`src/rtl/video_timing_det_if.sv`:
```
// rtl/video_timing_det_if.sv - parallel video input stream bundle (data, enable, syncs)
interface video_timing_det_if #(
   parameter int DATA_WIDTH = 16
);
   logic [DATA_WIDTH-1:0] din;
   logic                  en_in;
   logic                  hs_in;
   logic                  vs_in;

   modport master (output din, en_in, hs_in, vs_in);
   modport slave  (input  din, en_in, hs_in, vs_in);
endinterface

```
`src/rtl/video_timing_det.sv`:
```
// rtl/video_timing_det.sv - video timing geometry detector with lock tracking; VIDEO_DET_CHECKSUM_EN adds frame_sum
module video_timing_det #(
   parameter int DATA_WIDTH  = 16,
   parameter int LOCK_FRAMES = 2,
   parameter int TIMEOUT_POW = 24
) (
   input  logic                clk,
   input  logic                rst,
   video_timing_det_if.slave   vid,
   output logic [15:0]         frame_width,
   output logic [15:0]         frame_height,
   output logic [15:0]         active_width,
   output logic [15:0]         active_height,
   output logic [15:0]         hact_start,
   output logic [15:0]         vact_start,
   output logic [15:0]         hsync_width,
   output logic [15:0]         vsync_lines,
   output logic                meas_valid,
   output logic                locked,
   output logic                lock_lost,
   output logic [15:0]         frame_cnt
`ifdef VIDEO_DET_CHECKSUM_EN
   ,
   output logic [31:0]         frame_sum
`endif
);

   typedef enum logic [1:0] {S_IDLE, S_MEAS, S_LOCKED} state_t;

   // Published measurement set; also the reference for the lock comparison.
   typedef struct packed {
      logic [15:0] fw;
      logic [15:0] fh;
      logic [15:0] aw;
      logic [15:0] ah;
      logic [15:0] hst;
      logic [15:0] vst;
      logic [15:0] hsw;
      logic [15:0] vsl;
`ifdef VIDEO_DET_CHECKSUM_EN
      logic [31:0] sum;
`endif
   } meas_t;

   // Statistics of the line currently being received.
   typedef struct packed {
      logic [15:0] hsw;
      logic [15:0] en_cnt;
      logic [15:0] en_st;
      logic [1:0]  en_rises;
   } line_t;

   // Statistics of the frame currently being received.
   typedef struct packed {
      logic        first_done;
      logic        act_seen;
      logic        incons;
      logic        sat;
      logic [15:0] period;
      logic [15:0] aw;
      logic [15:0] ast;
      logic [15:0] ah;
      logic [15:0] vst;
      logic [15:0] hsw;
      logic [15:0] lines;
      logic [15:0] vsl;
      logic [15:0] line_idx;
`ifdef VIDEO_DET_CHECKSUM_EN
      logic [31:0] sum;
`endif
   } acc_t;

   localparam logic [TIMEOUT_POW:0] TO_MAX = {1'b1, {TIMEOUT_POW{1'b0}}};
   localparam logic [3:0]           LOCK_N = 4'(LOCK_FRAMES);

   function automatic logic [15:0] inc16(input logic [15:0] v);
      return (v == 16'hFFFF) ? v : v + 16'd1;
   endfunction

   logic en_q, hs_q, vs_q, en_q2, hs_q2, vs_q2;
`ifdef VIDEO_DET_CHECKSUM_EN
   logic [DATA_WIDTH-1:0] din_q;
`endif
   logic en_rise, hs_rise, vs_rise;

   logic [15:0]      hcnt_q, hcnt_d;
   line_t            ln_q, ln_d;
   acc_t             acc_q, acc_d, le;
   meas_t            pub_q, pub_d, pub_new;
   logic             frame_ok, frame_good;
   state_t           state_q, state_d;
   logic [3:0]       match_q, match_d, match_inc;
   logic             locked_q, locked_d, lock_lost_q, lock_lost_d;
   logic             meas_valid_q, meas_valid_d;
   logic [15:0]      fcnt_q, fcnt_d;
   logic [TIMEOUT_POW:0] to_q, to_d;

   assign en_rise = en_q & ~en_q2;
   assign hs_rise = hs_q & ~hs_q2;
   assign vs_rise = vs_q & ~vs_q2;

   // Input stage: one register for the stream, a second copy for edge detection.
   always_ff @(posedge clk) begin
      if (rst) begin
         en_q  <= 1'b0;
         hs_q  <= 1'b0;
         vs_q  <= 1'b0;
         en_q2 <= 1'b0;
         hs_q2 <= 1'b0;
         vs_q2 <= 1'b0;
`ifdef VIDEO_DET_CHECKSUM_EN
         din_q <= '0;
`endif
      end else begin
         en_q  <= vid.en_in;
         hs_q  <= vid.hs_in;
         vs_q  <= vid.vs_in;
         en_q2 <= en_q;
         hs_q2 <= hs_q;
         vs_q2 <= vs_q;
`ifdef VIDEO_DET_CHECKSUM_EN
         din_q <= vid.din;
`endif
      end
   end

   // Line/frame accumulators: close the line on hs rise first, then open a new frame on vs rise.
   always_comb begin
      hcnt_d = hs_rise ? 16'd0 : inc16(hcnt_q);
      le     = acc_q;
      ln_d   = ln_q;

      if (hs_rise) begin
         if (!le.first_done) begin
            le.first_done = 1'b1;
            le.period     = hcnt_q + 16'd1;
         end else if (hcnt_q + 16'd1 != le.period) begin
            le.incons = 1'b1;
         end
         le.hsw = ln_q.hsw;
         if (ln_q.en_rises > 2'd1) le.incons = 1'b1;
         if (ln_q.en_cnt != 16'd0) begin
            if (!le.act_seen) begin
               le.act_seen = 1'b1;
               le.aw       = ln_q.en_cnt;
               le.ast      = ln_q.en_st;
               le.vst      = acc_q.line_idx;
            end else if (ln_q.en_cnt != le.aw || ln_q.en_st != le.ast) begin
               le.incons = 1'b1;
            end
            le.ah = inc16(le.ah);
         end
         ln_d = '0;
      end

      // The current cycle contributes to the (possibly just opened) line.
      if (hs_q) ln_d.hsw = inc16(ln_d.hsw);
      if (en_q) ln_d.en_cnt = inc16(ln_d.en_cnt);
      if (en_rise) begin
         ln_d.en_st = hcnt_d;
         if (ln_d.en_rises != 2'd2) ln_d.en_rises = ln_d.en_rises + 2'd1;
      end

      pub_new.fw  = le.period;
      pub_new.fh  = le.lines;
      pub_new.aw  = le.aw;
      pub_new.ah  = le.ah;
      pub_new.hst = le.ast;
      pub_new.vst = le.vst;
      pub_new.hsw = le.hsw;
      pub_new.vsl = le.vsl;
`ifdef VIDEO_DET_CHECKSUM_EN
      pub_new.sum = le.sum;
`endif
      frame_ok = !le.incons && !le.sat;

      if (vs_rise) begin
         acc_d       = '0;
         acc_d.lines = hs_rise ? 16'd1 : 16'd0;
         acc_d.vsl   = hs_rise ? 16'd1 : 16'd0;
`ifdef VIDEO_DET_CHECKSUM_EN
         acc_d.sum   = en_q ? 32'(din_q) : 32'd0;
`endif
      end else begin
         acc_d = le;
         if (hs_rise) begin
            acc_d.line_idx = inc16(le.line_idx);
            acc_d.lines    = inc16(le.lines);
            if (vs_q) acc_d.vsl = inc16(le.vsl);
         end
         if (hcnt_d == 16'hFFFF || le.lines == 16'hFFFF) acc_d.sat = 1'b1;
`ifdef VIDEO_DET_CHECKSUM_EN
         if (en_q) acc_d.sum = le.sum + 32'(din_q);
`endif
      end
   end

   // Accumulator registers.
   always_ff @(posedge clk) begin
      if (rst) begin
         hcnt_q <= '0;
         ln_q   <= '0;
         acc_q  <= '0;
      end else begin
         hcnt_q <= hcnt_d;
         ln_q   <= ln_d;
         acc_q  <= acc_d;
      end
   end

   // Lock FSM next state, publish and timeout decisions.
   always_comb begin
      state_d      = state_q;
      pub_d        = pub_q;
      match_d      = match_q;
      locked_d     = locked_q;
      lock_lost_d  = 1'b0;
      meas_valid_d = 1'b0;
      fcnt_d       = fcnt_q;
      to_d         = vs_rise ? '0 : ((to_q == TO_MAX) ? to_q : to_q + 1'b1);
      frame_good   = frame_ok && (pub_new == pub_q);
      match_inc    = (match_q == 4'hF) ? match_q : match_q + 4'd1;

      case (state_q)
         S_IDLE: begin
            if (vs_rise) state_d = S_MEAS;
         end
         S_MEAS, S_LOCKED: begin
            if (vs_rise) begin
               pub_d        = pub_new;
               meas_valid_d = 1'b1;
               fcnt_d       = fcnt_q + 16'd1;
               if (state_q == S_MEAS) begin
                  match_d = frame_good ? match_inc : 4'd0;
                  if (frame_good && match_inc == LOCK_N) begin
                     state_d  = S_LOCKED;
                     locked_d = 1'b1;
                  end
               end else if (!frame_good) begin
                  state_d     = S_MEAS;
                  locked_d    = 1'b0;
                  lock_lost_d = 1'b1;
                  match_d     = 4'd0;
               end
            end else if (to_d == TO_MAX) begin
               state_d     = S_IDLE;
               locked_d    = 1'b0;
               lock_lost_d = locked_q;
               match_d     = 4'd0;
            end
         end
         default: state_d = S_IDLE;
      endcase
   end

   // FSM state and published result registers.
   always_ff @(posedge clk) begin
      if (rst) begin
         state_q      <= S_IDLE;
         pub_q        <= '0;
         match_q      <= '0;
         locked_q     <= 1'b0;
         lock_lost_q  <= 1'b0;
         meas_valid_q <= 1'b0;
         fcnt_q       <= '0;
         to_q         <= '0;
      end else begin
         state_q      <= state_d;
         pub_q        <= pub_d;
         match_q      <= match_d;
         locked_q     <= locked_d;
         lock_lost_q  <= lock_lost_d;
         meas_valid_q <= meas_valid_d;
         fcnt_q       <= fcnt_d;
         to_q         <= to_d;
      end
   end

   assign frame_width   = pub_q.fw;
   assign frame_height  = pub_q.fh;
   assign active_width  = pub_q.aw;
   assign active_height = pub_q.ah;
   assign hact_start    = pub_q.hst;
   assign vact_start    = pub_q.vst;
   assign hsync_width   = pub_q.hsw;
   assign vsync_lines   = pub_q.vsl;
   assign meas_valid    = meas_valid_q;
   assign locked        = locked_q;
   assign lock_lost     = lock_lost_q;
   assign frame_cnt     = fcnt_q;
`ifdef VIDEO_DET_CHECKSUM_EN
   assign frame_sum     = pub_q.sum;
`endif

endmodule
```
`src/flat_wrapper.sv`:
```
// flat-port wrapper written by rule: the top's interface ports become plain ports
module video_timing_det_flat 
#(
   parameter int DATA_WIDTH  = 16,
   parameter int LOCK_FRAMES = 2,
   parameter int TIMEOUT_POW = 24
)
  (clk, rst, frame_width, frame_height, active_width, active_height, hact_start, vact_start, hsync_width, vsync_lines, meas_valid, locked, lock_lost, frame_cnt, vid_din, vid_en_in, vid_hs_in, vid_vs_in);
  video_timing_det_if #(.DATA_WIDTH(DATA_WIDTH)) vid_i ();
  input  logic clk;
  input  logic rst;
  output logic [15:0] frame_width;
  output logic [15:0] frame_height;
  output logic [15:0] active_width;
  output logic [15:0] active_height;
  output logic [15:0] hact_start;
  output logic [15:0] vact_start;
  output logic [15:0] hsync_width;
  output logic [15:0] vsync_lines;
  output logic meas_valid;
  output logic locked;
  output logic lock_lost;
  output logic [15:0] frame_cnt;
  input wire logic [$bits(vid_i.din)-1:0] vid_din;
  input wire logic [$bits(vid_i.en_in)-1:0] vid_en_in;
  input wire logic [$bits(vid_i.hs_in)-1:0] vid_hs_in;
  input wire logic [$bits(vid_i.vs_in)-1:0] vid_vs_in;
  assign vid_i.din = vid_din;
  assign vid_i.en_in = vid_en_in;
  assign vid_i.hs_in = vid_hs_in;
  assign vid_i.vs_in = vid_vs_in;
  video_timing_det #(.DATA_WIDTH(DATA_WIDTH), .LOCK_FRAMES(LOCK_FRAMES), .TIMEOUT_POW(TIMEOUT_POW)) u_core (.clk(clk), .rst(rst), .vid(vid_i), .frame_width(frame_width), .frame_height(frame_height), .active_width(active_width), .active_height(active_height), .hact_start(hact_start), .vact_start(vact_start), .hsync_width(hsync_width), .vsync_lines(vsync_lines), .meas_valid(meas_valid), .locked(locked), .lock_lost(lock_lost), .frame_cnt(frame_cnt));
endmodule
```
`config.mk`:
```
export PLATFORM = ihp-sg13g2
export DESIGN_NAME = video_timing_det_flat
export DESIGN_NICKNAME = d
export VERILOG_FILES = /design/src/rtl/video_timing_det_if.sv /design/src/rtl/video_timing_det.sv /design/src/flat_wrapper.sv
export SDC_FILE = /design/constraint.sdc
export NUM_CORES = 1
export LEC_CHECK = 0
export BUFFER_PORTS_ARGS = -buffer_cell sg13g2_buf_2
export CAP_MARGIN = 0
export CORE_MARGIN = 35
export CORE_UTILIZATION = 49
export CTS_BUF_LIST = sg13g2_buf_8
export DETAILED_ROUTE_END_ITERATION = 12
export PLACE_DENSITY = 0.73
export RECOVER_POWER = 100
export SLEW_MARGIN = 10
export SYNTH_ARGS = -nofsm -noshare
export SYNTH_HDL_FRONTEND = slang
export SYNTH_SLANG_ARGS = --single-unit
```
`constraint.sdc`:
```
create_clock -name clk -period 2.7 [get_ports clk]
set_input_delay 0.135 -clock clk [delete_from_list [all_inputs] [get_ports clk]]
set_output_delay 0.135 -clock clk [all_outputs]
set_load 0.005 [all_outputs]
```
==> run metrics <==
Pwr Total=approximately 0.012 W; Max Cap Violations=0; Seq cells post-synth=398; CTS sink count=between 300 and 400; synth cell count leaders=398 x dfrbpq_1, 378 x nor2_1, 253 x buf_1; Worst Path Arrival=2.86 ns; WHS Endpoint=u_core.vs_q2$_SDFF_PP0_; P_leak=between 2000 and 3000 nW; flop2flop setup slack=a little under 0.04 ns; die height=368 µm; WL per Instance=slightly above 30 µm; VDD IR max=just over 0.008 V; via count=approximately 21000; Die X=~370 µm; total inserted antenna cells=0; final setup violation count=0; min cycle time layout=about 2.7 ns; Final Max Slew Viols=0; Hold Vio Cnt, Final=0; ys flop type=dfrbpq_1; number of global-route vias before repair=just over 20000; IO Pins=roughly 170; Rel. slew slack=between 80% and 90%; max-fanout violation count=0; largest cells by area after synthesis=dfrbpq_1 45%, nor2_1 6.3%, xnor2_1 5.0%; sequential fraction of the synthesis area=44.7%; top-area cell type share of the netlist area=about 45%; placer's final routability congestion estimate=roughly 0.53; largest net degree at the start of global routing=9; TAP cells=0; status=finished, final reports clean; initial antenna violation count=0; CTS max path bufs=3; Clk Latency, worst-skew pair=roughly 0.33 ns; final non-filler cell total=3388; DRC=0; Pwr Density=between 200 and 300 nW/µm²; multi-input gate area in the final layout=between 15000 and 20000 µm²; total CTS buffers=59; Root Driver=buf_8; WHS Path Cells=1; dpl cells=3293; gr usage total=a little under a tenth; Final HPWL DP=~84000 µm; Netlist cell types=between 40 and 50; first-pass GRT wire length=around 150000 µm; largest area contributor in the netlist=dfrbpq_1; CTS tree=done; Yosys warnings=1; core area=between 80000 and 90000 µm²; final setup skew=around 0.014 ns; CTS H-tree depth=3; register area=between 15000 and 20000 µm²; final setup margin=0.0394 ns; most common cell in the netlist=dfrbpq_1; Worst-Margin Slew=~0.48 ns; global route overflow=0; Iteration-0 DRC Markers=1589; Fill cells=between 4000 and 5000; P&R area growth vs syn=9.77%; share of cells above drive strength 1=roughly 5.3%; r2r endpoint=u_core.match_q[1]$_SDFFE_PP0P_; Mapped Area=between 40000 and 50000 µm²; Hold WC Path Type=flop to flop; Final nets=approximately 3400; Mean Syn Cell Area=approximately 15 µm²; Critical Path RT=about 2.9 ns; setup TNS=0 ns; startpoint types=flop; Hold WS=0.313 ns; Max Clock Freq=about 380 MHz; RSZ-0062 raised after global routing=yes; HP Start=u_core.vs_q$_SDFF_PP0_; drt pass-1 iters=8; routed wire length=around 100000 µm; FF-to-FF path depth=15; crit end category=flop; Post-Syn Instances=2836; Via density=6.22; reg2reg start=u_core.hs_q$_SDFF_PP0_; Post-DRT Antenna Nets=0; Tcrit/Tclk final=slightly below 100%; I/O Buffers=approximately 150; row cnt=between 70 and 80; initial core utilization=between 40% and 50%; CP max FO=7; clock slew at reported path FFs=0.03 ns; crit path kind=flop to flop; Setup Slack @ Placement=-0.124 ns; die area=about 140000 µm²
-- cell families (layout without fill, tap and decap cells) --
kind of cell              after synthesis  count (layout)  synth area share [%]
muxes                                  64              64                  2.67
buffers and inverters                 460             615                  9.86
and+or+nand+nor                      1302            1302                  26.5
other                                   1             398                0.0166
DFF                                   398             398                  44.7
AOI/OAI and AO/OA                     379             379                  8.52
xor gates and xnor gates              232             232                  7.72
-- where the power goes --
part           switching (W)  internal, W
Sequential         0.0000666      0.00806
Combinational       0.000474     0.000246
Clock                0.00152      0.00177
Total                0.00206       0.0101
-- final cells by class --
class                      instances  share of cell area, %
timing repair buffer             451                   7.31
sequential                       398                   40.7
clock inverter                     2                 0.0227
tie                              398                   6.03
clock buffer                      65                   3.20
inverter                          97                   1.11
multi-input combinational       1977                   41.6
-- worst max-delay path by stage --
stage	from	endpoint	slack [ns]	cells past startpoint
2_1_floorplan	u_core.ln_q[23]$_SDFF_PP0_	u_core.match_q[0]$_SDFFE_PP0P_	0.54	15
3_3_place_gp	u_core.acc_q[41]$_SDFFE_PP0P_	u_core.match_q[0]$_SDFFE_PP0P_	-0.08	14
3_5_place_dp	u_core.acc_q[41]$_SDFFE_PP0P_	u_core.match_q[2]$_SDFFE_PP0P_	-0.12	14
4_1_cts	u_core.acc_q[41]$_SDFFE_PP0P_	u_core.match_q[0]$_SDFFE_PP0P_	0.001	14
5_1_grt	u_core.hs_q$_SDFF_PP0_	u_core.match_q[0]$_SDFFE_PP0P_	-0.05	15
6_report	u_core.hs_q$_SDFF_PP0_	u_core.match_q[1]$_SDFFE_PP0P_	0.04	15
-- worst max-delay path: stages (launching register included) --
cell	delay (ns)
dfrbpq_1	0.25
nor2b_2	0.15
buf_8	0.10
nand2_2	0.10
buf_1	0.15
buf_1	0.19
o21ai_1	0.21
a21oi_2	0.13
nor4_1	0.17
o21ai_1	0.09
or4_1	0.18
nor4_2	0.15
nand4_1	0.21
buf_2	0.16
a221oi_1	0.22
nor4_2	0.08
-- flip-flops by register name (all words and copies together) (netlist names), 2 cells and up --
signal                count
u_core.acc_q            148
u_core.active_height     16
u_core.active_width      16
u_core.frame_cnt         16
u_core.frame_height      16
u_core.frame_width       16
u_core.hact_start        16
u_core.hcnt_q            16
u_core.hsync_width       16
u_core.ln_q              50
u_core.match_q            4
u_core.state_q            2
u_core.to_q              25
u_core.vact_start        16
u_core.vsync_lines       16
-- cells in the final DEF (no fill, tap or decap), types with 18 or more instances in the layout --
cell / netlist / final
and2_1: 50 / 50
and3_1: 32 / 32
nor4_1: 43 / 39
o21ai_1: 81 / 81
a21oi_1: 218 / 214
buf_1: 253 / 394
nand2b_1: 61 / 61
nor2_1: 378 / 374
a22oi_1: 35 / 35
buf_8: 30 / 69
dfrbpq_1: 398 / 394
or2_1: 20 / 20
buf_2: 28 / 42
nand2_1: 239 / 239
nor2b_1: 91 / 91
and4_1: 18 / 18
tiehi: 1 / 398
nand3_1: 89 / 89
nand4_1: 102 / 102
or4_1: 19 / 19
inv_1: 96 / 98
mux2_1: 63 / 62
xor2_1: 82 / 82
a221oi_1: 25 / 25
nor3_1: 113 / 111
xnor2_1: 150 / 150
-- what timing repair did --
action                                  4_1_cts  5_1_grt
gates resized for setup                       5       25
pin swaps                                     5       24
hold buffers                                  4        0
endpoints found under the setup margin        5        8
setup buffers                                 3       21
endpoints found under the hold margin         4        0
-- metal layers --
metal / global-route usage (%) / up-vias / routed length [µm]
Metal1: - / 10418 / -
Metal2: 22.7 / 9696 / 50600
Metal3: 15.3 / 916 / 45000
Metal4: 0.387 / 43 / 6290
Metal5: 0 / - / 367
-- through the flow --
stage               util [%]  area [µm²]
floorplan                  -       46500
global placement        52.6       46200
detailed placement      52.6       46200
CTS                     54.5       47900
global route            54.5       47900
finish                  54.5       47900
Power figures use the tool's default switching activity.
